### src/rtl/opc6_bus_ctrl.sv
// Purpose : bus controller between opc6cpu and the memory/IO fabric (wait states, IO handshake).
// Latency : memory access = ws+2 clocks after the IDLE decode cycle; IO = ack delay + 2, or IO_TIMEOUT + 1 on abort.
// Backpr. : stalls the CPU by holding cpu_clken low until the access completes; internal cycles are free.
//
// Ports
//   clk, reset_b                 clock (rising edge) and asynchronous active-low reset
//   cpu_address/dout/rnw         CPU address, write data and direction (1 = read)
//   cpu_vpa/vda/vio              cycle qualifiers: opcode fetch, memory data, IO data
//   cpu_din, cpu_clken           read data back to the CPU and CPU clock enable
//   mem_addr/wdata/ce/we/rdata   memory port; rdata valid ws cycles after mem_ce rises
//   io_addr/wdata/rnw/req/ack/rdata  IO port with req/ack handshake
//   bus_err                      one-cycle pulse when an IO access times out
module opc6_bus_ctrl #(
  parameter logic [15:0] ROM_BASE   = 16'hF000,
  parameter int unsigned ROM_WS     = 2,
  parameter int unsigned RAM_WS     = 0,
  parameter int unsigned IO_TIMEOUT = 64
) (
  input  logic        clk,
  input  logic        reset_b,
  // CPU side
  input  logic [15:0] cpu_address,
  input  logic [15:0] cpu_dout,
  input  logic        cpu_rnw,
  input  logic        cpu_vpa,
  input  logic        cpu_vda,
  input  logic        cpu_vio,
  output logic [15:0] cpu_din,
  output logic        cpu_clken,
  // memory side
  output logic [15:0] mem_addr,
  output logic [15:0] mem_wdata,
  output logic        mem_ce,
  output logic        mem_we,
  input  logic [15:0] mem_rdata,
  // IO side
  output logic [7:0]  io_addr,
  output logic [15:0] io_wdata,
  output logic        io_rnw,
  output logic        io_req,
  input  logic        io_ack,
  input  logic [15:0] io_rdata,
  output logic        bus_err
);

  typedef enum logic [1:0] {
    IDLE   = 2'd0,
    MWAIT  = 2'd1,
    IOWAIT = 2'd2,
    DONE   = 2'd3
  } state_t;

  localparam logic [3:0] ROM_WS_C = 4'(ROM_WS);
  localparam logic [3:0] RAM_WS_C = 4'(RAM_WS);
  // Last timeout count still allowed to wait; an unacked request at this count aborts.
  localparam logic [7:0] TMO_LAST = 8'(IO_TIMEOUT - 1);

  state_t      state_q, state_d;
  logic [3:0]  wait_cnt_q, wait_cnt_d;
  logic [7:0]  tmo_cnt_q, tmo_cnt_d;
  logic [15:0] din_q, din_d;
  logic        mem_ce_q, mem_ce_d;
  logic        mem_we_q, mem_we_d;
  logic        io_req_q, io_req_d;
  logic        bus_err_q, bus_err_d;

  logic        any_cycle;
  logic        mem_cycle;
  logic        in_rom;

  assign any_cycle = cpu_vpa | cpu_vda | cpu_vio;
  // IO qualifier wins when the CPU raises vio together with vpa/vda.
  assign mem_cycle = (cpu_vpa | cpu_vda) & ~cpu_vio;
  assign in_rom    = (cpu_address >= ROM_BASE);

  // ---------------------------------------------------------------------------
  // State and datapath registers
  // ---------------------------------------------------------------------------
  always_ff @(posedge clk or negedge reset_b) begin
    if (!reset_b) begin
      state_q    <= IDLE;
      wait_cnt_q <= 4'd0;
      tmo_cnt_q  <= 8'd0;
      din_q      <= 16'd0;
      mem_ce_q   <= 1'b0;
      mem_we_q   <= 1'b0;
      io_req_q   <= 1'b0;
      bus_err_q  <= 1'b0;
    end else begin
      state_q    <= state_d;
      wait_cnt_q <= wait_cnt_d;
      tmo_cnt_q  <= tmo_cnt_d;
      din_q      <= din_d;
      mem_ce_q   <= mem_ce_d;
      mem_we_q   <= mem_we_d;
      io_req_q   <= io_req_d;
      bus_err_q  <= bus_err_d;
    end
  end

  // ---------------------------------------------------------------------------
  // Next-state logic
  // ---------------------------------------------------------------------------
  always_comb begin
    state_d = state_q;
    case (state_q)
      IDLE: begin
        if (cpu_vio) begin
          // A still-high ack belongs to the previous handshake; wait for it to close.
          if (!io_ack) state_d = IOWAIT;
        end else if (mem_cycle) begin
          state_d = MWAIT;
        end
      end
      MWAIT: begin
        if (wait_cnt_q == 4'd0) state_d = DONE;
      end
      IOWAIT: begin
        if (io_ack || (tmo_cnt_q == TMO_LAST)) state_d = DONE;
      end
      DONE:    state_d = IDLE;
      default: state_d = IDLE;
    endcase
  end

  // ---------------------------------------------------------------------------
  // Output / datapath next values
  // ---------------------------------------------------------------------------
  always_comb begin
    wait_cnt_d = wait_cnt_q;
    tmo_cnt_d  = tmo_cnt_q;
    din_d      = din_q;
    mem_ce_d   = mem_ce_q;
    mem_we_d   = mem_we_q;
    io_req_d   = io_req_q;
    bus_err_d  = 1'b0;

    case (state_q)
      IDLE: begin
        mem_ce_d = 1'b0;
        mem_we_d = 1'b0;
        io_req_d = 1'b0;
        if (cpu_vio) begin
          if (!io_ack) begin
            io_req_d  = 1'b1;
            tmo_cnt_d = 8'd0;
          end
        end else if (mem_cycle) begin
          mem_ce_d   = 1'b1;
          mem_we_d   = ~cpu_rnw;
          wait_cnt_d = in_rom ? ROM_WS_C : RAM_WS_C;
        end
      end

      MWAIT: begin
        if (wait_cnt_q == 4'd0) begin
          mem_ce_d = 1'b0;
          if (cpu_rnw) din_d = mem_rdata;
        end else begin
          wait_cnt_d = wait_cnt_q - 4'd1;
        end
      end

      IOWAIT: begin
        if (io_ack) begin
          // Ack beats a coincident timeout: the transfer really happened.
          io_req_d = 1'b0;
          if (cpu_rnw) din_d = io_rdata;
        end else begin
          tmo_cnt_d = tmo_cnt_q + 8'd1;
          if (tmo_cnt_q == TMO_LAST) begin
            io_req_d  = 1'b0;
            bus_err_d = 1'b1;
            if (cpu_rnw) din_d = 16'hFFFF;
          end
        end
      end

      DONE: begin
        // mem_we stays up through DONE and drops with the return to IDLE.
        mem_ce_d = 1'b0;
        mem_we_d = 1'b0;
        io_req_d = 1'b0;
      end

      default: begin
        mem_ce_d = 1'b0;
        mem_we_d = 1'b0;
        io_req_d = 1'b0;
      end
    endcase
  end

  // cpu_clken is held high during reset so the CPU's clken-gated reset logic keeps running.
  assign cpu_clken = ~reset_b
                   | (state_q == DONE)
                   | ((state_q == IDLE) & ~any_cycle);

  assign cpu_din   = din_q;
  assign mem_addr  = cpu_address;
  assign mem_wdata = cpu_dout;
  assign mem_ce    = mem_ce_q;
  assign mem_we    = mem_we_q;
  assign io_addr   = cpu_address[7:0];
  assign io_wdata  = cpu_dout;
  assign io_rnw    = cpu_rnw;
  assign io_req    = io_req_q;
  assign bus_err   = bus_err_q;

endmodule

### config.mk
export PLATFORM = asap7
export DESIGN_NAME = opc6_bus_ctrl
export DESIGN_NICKNAME = d
export VERILOG_FILES = /design/src/rtl/opc6_bus_ctrl.sv
export SDC_FILE = /design/constraint.sdc
export NUM_CORES = 1
export LEC_CHECK = 0
export BUFFER_PORTS_ARGS = -buffer_cell BUFx2_ASAP7_75t_R
export CORE_ASPECT_RATIO = 1.2
export CORE_MARGIN = 1
export CORE_UTILIZATION = 41
export CORNER = BC
export DETAILED_ROUTE_END_ITERATION = 12
export PLACE_DENSITY = 0.78
export SLEW_MARGIN = 15
export SYNTH_ARGS = -nofsm -noshare
export SYNTH_HDL_FRONTEND = slang
export SYNTH_SLANG_ARGS = --single-unit
### constraint.sdc
# times in ps, capacitances in fF
create_clock -name clk -period 180 [get_ports clk]
set_input_delay 0 -clock clk [delete_from_list [all_inputs] [get_ports clk]]
set_output_delay 0 -clock clk [all_outputs]
set_load 10 [all_outputs]
* Word-level counts from Yosys, hierarchy flattened
Cells that the tools add are included.
** Storage, ports and cells
- Bits in registers :: 34
- Output and inout bits :: 78
- Word-level logic and storage cells :: 91
** Operators by class
- Add/subtract/negate cells :: 2
- $lt $le $gt $ge :: 1
- Eq/ne operators :: 18
- Mux-type cells :: 37
- Bitwise logic cells :: 10
- Reductions and logical operators :: 15
** Operators by type and width (count)
- $mux 16 :: 6
- $pmux 16 s2 :: 1
- $mux 8 :: 3
- $ne 2x2->1 const B :: 9
- $ge 16x16->1 const B :: 1
- $pmux 8 s2 :: 1
- $ne 3x3->1 const B :: 5
- $mux 1 :: 12
- $mux 2 :: 6
- $mux 4 :: 3
- $reduce_and 4->1 :: 3
- $add 8x1->8 const B :: 1
- $eq 8x6->1 const B :: 1
- $pmux 2 s4 :: 1
- $pmux 4 s2 :: 1
- $reduce_bool 2->1 :: 4
- $pmux 1 s3 :: 2
- $reduce_and 6->1 :: 1
- $reduce_bool 3->1 :: 2
- $eq 2x2->1 const B :: 2
- $logic_not 4->1 :: 1
- $not 1->1 :: 4
- $or 1x1->1 :: 4
- $reduce_and 2->1 :: 2
- other kinds (6) :: 7

* Depth between registers and ports, before layout
Gate-level depths: netlist of the first run.
- Word-level depth :: 5
- Mapped depth :: 7
- Depth with buffers taken out :: 5

* Worst setup path after synthesis of the first run
OpenSTA, ideal clock, no wires.
- Kind :: register to register
- From :: register tmo_cnt_q[1]
- To :: register din_q[0], in the netlist cpu_din[0]
- Library setup time :: 14.7 ps
- Data arrival time :: 181.0 ps
- Required time :: 165.3 ps
- Setup slack :: -15.6 ps
- Cell stages (with the launch flop) :: 7
- Path buffers :: 1
- Period minus slack after synthesis :: 195.6 ps
- Cell sequence :: DFFASRHQNx1 -> OR4x1 -> OR4x1 -> AO211x2 -> BUFx6f -> NAND2x1 -> OA21x2
** Between the ends
- Word-level cells in the longest chain between the ends :: 3
- Elaborated cells between the ends (all ways) :: 4
** Ends and longest elaborated chain
- from (decl) :: line 60 : logic [7:0] tmo_cnt_q, tmo_cnt_d;
- from (signal assigned) :: line 92 : tmo_cnt_q <= tmo_cnt_d;
- $eq 8x6->1 * :: line 171 : if (tmo_cnt_q == TMO_LAST) begin
- $ne 3x3->1 (no line)
- $reduce_and 6->1 (no line) *
- to (signal assigned) :: line 93 : din_q <= din_d;
- to (decl) :: line 61 : logic [15:0] din_q, din_d;
Every way passes the cells marked *; elsewhere a longest branch is shown, timed or not.
A chain may end at the register's enable or synchronous reset.

* Worst setup path after layout of the first run
- From :: register tmo_cnt_q[1]
- To :: register din_q[6], in the netlist cpu_din[6]
The elaborated chain is that of the path after synthesis.

==> metrics.yaml, run 1 <==
pwr:
  power_per_cell_area_nw_per_um2: 44800
  seq_power_share_pct: 24.6
  net-switching-power_w: 0.000878
  internal_power_consumption_w: 0.00112
  power.clock.fraction_pct: 10.8
  power_leakage_nw: 25.3
  vdd_drop_max_v: 0.0113
  switching_share_pct: 44.0
  power_frac_comb_pct: 64.6
  total_chip_power_w: 0.00200
drt:
  drt.antenna.violating_nets: 0
  avgRoutedWirePerCell_um: 1.53
  drt_first_iter_violations: 27
  routed-via-count: 2658
  totalWireLength_um: 715
  drt_drc_violations_left: 0
  first_pass_iters: 3
  via_per_inst: 5.70
setup_path:
  critPathCaptureType: "register"
  required_ps: 206
  critical_path.cell_chain: "OR4x1 > OR4x1 > AO211x2 > BUFx6f > NAND2x1 > OA21x2"
  crit_fanout: 8
  slowest_stage: "DFFASRHQNx1_ASAP7_75t_R"
  cpLargestDelayFamily: "simple AND/OR/NAND/NOR gates"
  timing.setup.critical_path_class: "reg2reg"
  cp_common_cell: "OR4x1_ASAP7_75t_R"
  path_buf_inv: 1
  timing.critical_path.arrival_ps: 215
  crit_path_max_incr_delay_ps: 46
  critPathLaunchType: "register"
clock_tree:
  clkLatencyLatePin_ps: 38
  root_driver: "BUFx2_ASAP7_75t_R"
  clockBufferDepth: 2
  cts_htree_levels: 2
  cts_tree: "done"
  clock_pin_slew_on_the_worst_setup_and_hold_paths_ps: 24
  clock-sinks: 34
  cts_inserted_buffers: 5
placement:
  hpwl_dp_um: 501
  routabilityCongestion: 0.539
  port_buffers: 68
  placed_cells: 403
outcome:
  status: "finished with violations"
  failing_checks: "negative setup slack"
die:
  start_util_pct: 42.5
  fp.dieArea_sq_um: 119
  floorplan.core_area_sq_um: 76.5
  die_height_um: 11.8
  number_of_top_level_design_ports: 149
  fp-row-count: 35
  die_w_um: 10.1
timing:
  hold_viol: 0
  layout_min_cycle_time_ps: 189
  final_min_period_over_clock_period_pct: 105
  worst_slack_ps: -9.18
  slew_violations: 0
  timing.max_slew.rel_slack_pct: 75.7
  worst_clock_skew_ps: 3.07
  grt_setup_unrepaired: "true"
  max_slew.worst_pin.slew_ps: 77.7
  setup_viol_count_final: 17
  fmaxAchievable_mhz: 5290
global_route:
  remaining_overflow_grt: 0
  grt_first_pass_wirelength_um: 1120
  first_global_vias: 2619
  global_route_usage_over_all_layers_pct: 7.30
  grt_start_max_net_pins: 35
logic_synthesis:
  number_of_warnings_reported_in_the_yosys_synthesis_log: 1
  mappedNetlistArea_sq_um: 32.6
  netlist_instances: 267
  syn_area_per_cell_sq_um: 0.122
  synth-seq-area-share_pct: 39.6
  synthDistinctLibCells: 24
  synth-seq-cells: 34
finish:
  layout-drive-gt1-share_pct: 54.5
  finish.net_count: 466
  layout.filler_cells: 407
  final_cell_count_no_fill: 466
  flow.area_growth_from_synthesis_pct: 36.9
  mostFrequentLayoutCell: "BUFx2_ASAP7_75t_R"
  antenna_cells_inserted: 0
  layout.cells.most_common_list: "117 x BUFx2_ASAP7_75t_R, 36 x BUFx3_ASAP7_75t_R, 35 x OA21x2_ASAP7_75t_R"
min_path:
  hold_path.class: "in2out"
flow_run:
  drv.max_cap_violation_count: 0
per-layer routing:
layer,vias up,track usage [%],wire length [um]
M2,1370,13.5,227
M3,144,16.1,374
M6,0,0.440,2
M7,-,0,0
M4,97,2.75,66
M1,1029,-,-
M5,18,2.85,44
per-stage QoR:
step           setup slack, ps  TNS, ps  hold slack [ps]  cell area, sq um  util, %
2_1_floorplan            -14.6     -206            -16.9              34.0        -
3_3_place_gp             -2.38    -25.3            0.205              38.9     50.9
3_5_place_dp             -6.97    -84.8            0.205              38.9     50.9
4_1_cts                  -9.47     -125           0.0919              42.9     56.1
5_1_grt                  -14.5     -220            0.292              44.6     58.2
6_report                 -9.18     -123            0.200              44.6     58.2
path summary, 6_finish.rpt:
check,start,slack [ps],end,cells past startpoint
worst min-delay path,cpu_address[11],0.2,mem_addr[11],0
max in group asynchronous,reset_b,154,tmo_cnt_q[7],4
min in group asynchronous,reset_b,5,wait_cnt_q[3],4
worst max-delay path,tmo_cnt_q[1],-9,cpu_din[6],6
worst max register to register,tmo_cnt_q[1],-9,cpu_din[6],6
worst min register to register,mem_ce,48,mem_ce,2
synth_stat cells (all sizes together):
master	count	share of area (%)
AND2	4	1.1
AND3	9	2.4
AND4	2	0.63
AND5	1	0.36
AO21	10	2.7
AO211	1	0.72
AOI21	1	0.36
BUF	66	15
DFFASRHQN	34	40
INV	29	4.0
NAND2	29	7.8
NOR2	6	1.6
NOR3	2	0.99
OA21	35	11
OA211	2	0.72
OAI21	4	1.4
OR2	2	0.54
OR3	22	5.9
OR4	4	1.3
TIEHI	1	0.13
XOR2	3	1.5
state kept, by name (all words and copies together) (netlist names):
name        flops
bus_err         1
io_req          1
state_q         2
cpu_din        16
mem_we          1
tmo_cnt_q       8
mem_ce          1
wait_cnt_q      4
layout make-up:
cell class              count  area, sq um  share of cell area [%]
repair buffers            154         12.2                    27.4
flip-flops and latches     34         12.9                    28.9
clock inverters             1       0.0729                   0.164
multi-input cells         137         13.7                    30.9
inverters                  29         1.30                    2.91
clock buffers               7        0.831                    1.87
tie cells                  34         1.49                    3.34
well taps                  70         2.04                    4.58
logic make-up (layout without fill, tap and decap cells):
group / count (synthesis) / in the layout / share of synthesized area, %
DFF: 34 / 34 / 39.6
buffers and inverters: 95 / 191 / 19.3
other: 1 / 34 / 0.134
AOI/OAI and AO/OA: 53 / 53 / 16.9
and+or+nand+nor: 81 / 81 / 22.6
xor gates and xnor gates: 3 / 3 / 1.48
power by group through the flow:
| stage | combinational [W] | clock, W | sequential [W] |
|---|---|---|---|
| floorplan | 0.00102 | 0 | 0.000502 |
| finish | 0.00129 | 0.000215 | 0.000490 |
| detailed placement | 0.00117 | 0 | 0.000504 |
| global placement | 0.00116 | 0 | 0.000503 |
| global route | 0.00134 | 0.000228 | 0.000497 |
| CTS | 0.00125 | 0.000218 | 0.000488 |
repair_timing:
action	4_1_cts	5_1_grt
endpoints found under the setup margin	19	21
gates cloned	0	1
hold endpoints to repair	55	12
hold buffers	32	13
resized for setup	4	8
setup buffers	7	3
pin swaps	2	8
Power figures use the tool's default switching activity.
==> run 2, diff against run 1 <==
GPL_TIMING_DRIVEN = 0   (was unset)
==> metrics.yaml, run 2 (synthesized netlist as in run 1, its figures left out) <==
outcome:
  status: "finished with violations"
  failing_checks: "negative setup slack"
pwr:
  power_per_cell_area_nw_per_um2: 40500  # -9.5%
  vdd_drop_max_v: 0.0106  # -6.1%
  power_leakage_nw: 27.6  # +8.9%
drt:
  first_pass_iters: 3  # unchanged
  drt_first_iter_violations: 41  # +52%
  routed-via-count: 3109  # +17%
  drt.antenna.violating_nets: 0  # unchanged
  drt_drc_violations_left: 0  # unchanged
  via_per_inst: 5.61  # -1.6%
  avgRoutedWirePerCell_um: 1.55  # +0.94%
  totalWireLength_um: 858  # +20%
min_path:
  hold_path.class: "in2reg"
  holdCritStartpoint: "mem_rdata[7]"
timing:
  setup_total_negative_slack_ps: -218  # -94.3 ps
  final_min_period_over_clock_period_pct: 108  # +2.9 points
  grt_setup_unrepaired: "true"
  max_slew.worst_pin.slew_ps: 112  # +34.5 ps
  worst_slack_ps: -14.4  # -5.21 ps
  worst_clock_skew_ps: 3.39  # +0.322 ps
  finalHoldWorstSlack_ps: 1.17  # +0.967 ps
  hold_viol: 0  # unchanged
  timing.max_slew.rel_slack_pct: 64.9  # -11 points
  fmaxAchievable_mhz: 5140  # -2.7%
  setup_viol_count_final: 19  # +2
  slew_violations: 0  # unchanged
  layout_min_cycle_time_ps: 194  # +5.21 ps
die:
  start_util_pct: 42.5  # unchanged
  floorplan.core_area_sq_um: 76.5  # unchanged
  fp.dieArea_sq_um: 119  # unchanged
  die_w_um: 10.1  # unchanged
  die_height_um: 11.8  # unchanged
  fp-row-count: 35  # unchanged
  number_of_top_level_design_ports: 149  # unchanged
setup_path:
  crit_fanout: 6  # -2
  required_ps: 206  # about the same
  timing.setup.critical_path_class: "reg2reg"
  worstReg2RegStart: "tmo_cnt_q[2]"
  timing.critical_path.arrival_ps: 221  # +6 ps
  critPathCaptureType: "register"
  crit_path_start: "tmo_cnt_q[2]"
  critPathLaunchType: "register"
finish:
  largest_register_ff_count: 16  # unchanged
  finish.net_count: 554  # +19%
  finish.instance_area_sq_um: 50.4  # +13%
  layout-drive-gt1-share_pct: 62.6  # +8.1 points
  mostFrequentLayoutCell: "BUFx2_ASAP7_75t_R"
  antenna_cells_inserted: 0  # unchanged
  final_cell_count_no_fill: 554  # +19%
  layout.cells.most_common_list: "230 x BUFx2_ASAP7_75t_R, 35 x OA21x2_ASAP7_75t_R, 34 x DFFASRHQNx1_ASAP7_75t_R, 34 x TIEHIx1_ASAP7_75t_R, 27 x INVx1_ASAP7_75t_R"
  flow.area_growth_from_synthesis_pct: 54.9
placement:
  placed_cells: 490  # +22%
  total_placed_instance_area_sq_um: 44.8  # +15%
  port_buffers: 120  # +76%
  preCtsSetupSlack_ps: -26.1  # -19.2 ps
  hpwl_dp_um: 632  # +26%
  routabilityCongestion: 0.544  # +0.98%
global_route:
  grt_first_pass_wirelength_um: 1300  # +16%
  global_route_usage_over_all_layers_pct: 8.41  # +1.1 points
  remaining_overflow_grt: 0  # unchanged
  grt_start_max_net_pins: 35  # unchanged
  first_global_vias: 3011  # +15%
clock_tree:
  clock-sinks: 34  # unchanged
  clockBufferDepth: 2  # unchanged
  cts_htree_levels: 2  # unchanged
  clock_pin_slew_on_the_worst_setup_and_hold_paths_ps: 24  # about the same
  cts_inserted_buffers: 5  # unchanged
  cts_tree: "done"
  root_driver: "BUFx2_ASAP7_75t_R"
  clkLatencyLatePin_ps: 38  # about the same
flow_run:
  drv.max_cap_violation_count: 0  # unchanged
[run 2: final cells by class]
| cell class | instances | area, sq um |
|---|---|---|
| clock buffers | 8 | 0.846 |
| plain buffers | 66 | 5.12 |
| repair buffers | 176 | 13.1 |
| well taps | 70 | 2.04 |
| inverters | 29 | 1.31 |
| flip-flops and latches | 34 | 12.9 |
| fillers | 426 | 26.1 |
| tie cells | 34 | 1.49 |
| multi-input cells | 137 | 13.6 |
[run 2: path summary, 6_finish.rpt]
path | endpoint | slack (ps) | cells after the start
worst max-delay path | cpu_din[13] | -14 | 6
worst min-delay path | cpu_din[7] | 1 | 4
worst max register to register | cpu_din[13] | -14 | 6
worst min register to register | wait_cnt_q[1] | 41 | 1
max in group asynchronous | tmo_cnt_q[1] | 150 | 3
min in group asynchronous | wait_cnt_q[3] | 1 | 3
[run 2: timing repair]
action                                  CTS  global route
hold buffers                             32            10
endpoints found under the hold margin    56            10
resized for setup                         9             5
gates cloned                              0             3
pin swaps                                 3             6
endpoints found under the setup margin   22            20
setup buffers                             9             2
[run 2: metrics by stage]
step | utilization (%) | power [W]
floorplan | - | 0.00152
global placement | 58.5 | 0.00171
detailed placement | 58.5 | 0.00172
CTS | 64.1 | 0.00200
global route | 65.9 | 0.00210
finish | 65.9 | 0.00204
[run 2: where the power goes]
group          switching [W]  internal, W  total [W]  leakage [nW]
combinational       0.000776     0.000569    0.00135          23.0
sequential         0.0000802     0.000416   0.000496          3.90
clock              0.0000956     0.000107   0.000202         0.641
[run 2: routing by layer]
| layer | up-vias | GRT usage [%] | routed length [um] |
|---|---|---|---|
| M1 | 1206 | - | - |
| M2 | 1553 | 15.3 | 255 |
| M3 | 265 | 17.7 | 412 |
| M4 | 85 | 4.18 | 112 |
| M5 | 0 | 3.98 | 78 |
| M6 | 0 | 0 | 0 |
| M7 | - | 0 | 0 |
[run 2: worst max-delay path: stages, from the launching register on]
cell and delay, ps:
DFFASRHQNx1_ASAP7_75t_R 47, OR4x1_ASAP7_75t_R 31, OR4x1_ASAP7_75t_R 31, AO211x2_ASAP7_75t_R 26, BUFx4f_ASAP7_75t_R 20, NAND2x1_ASAP7_75t_R 8
OA21x2_ASAP7_75t_R 16
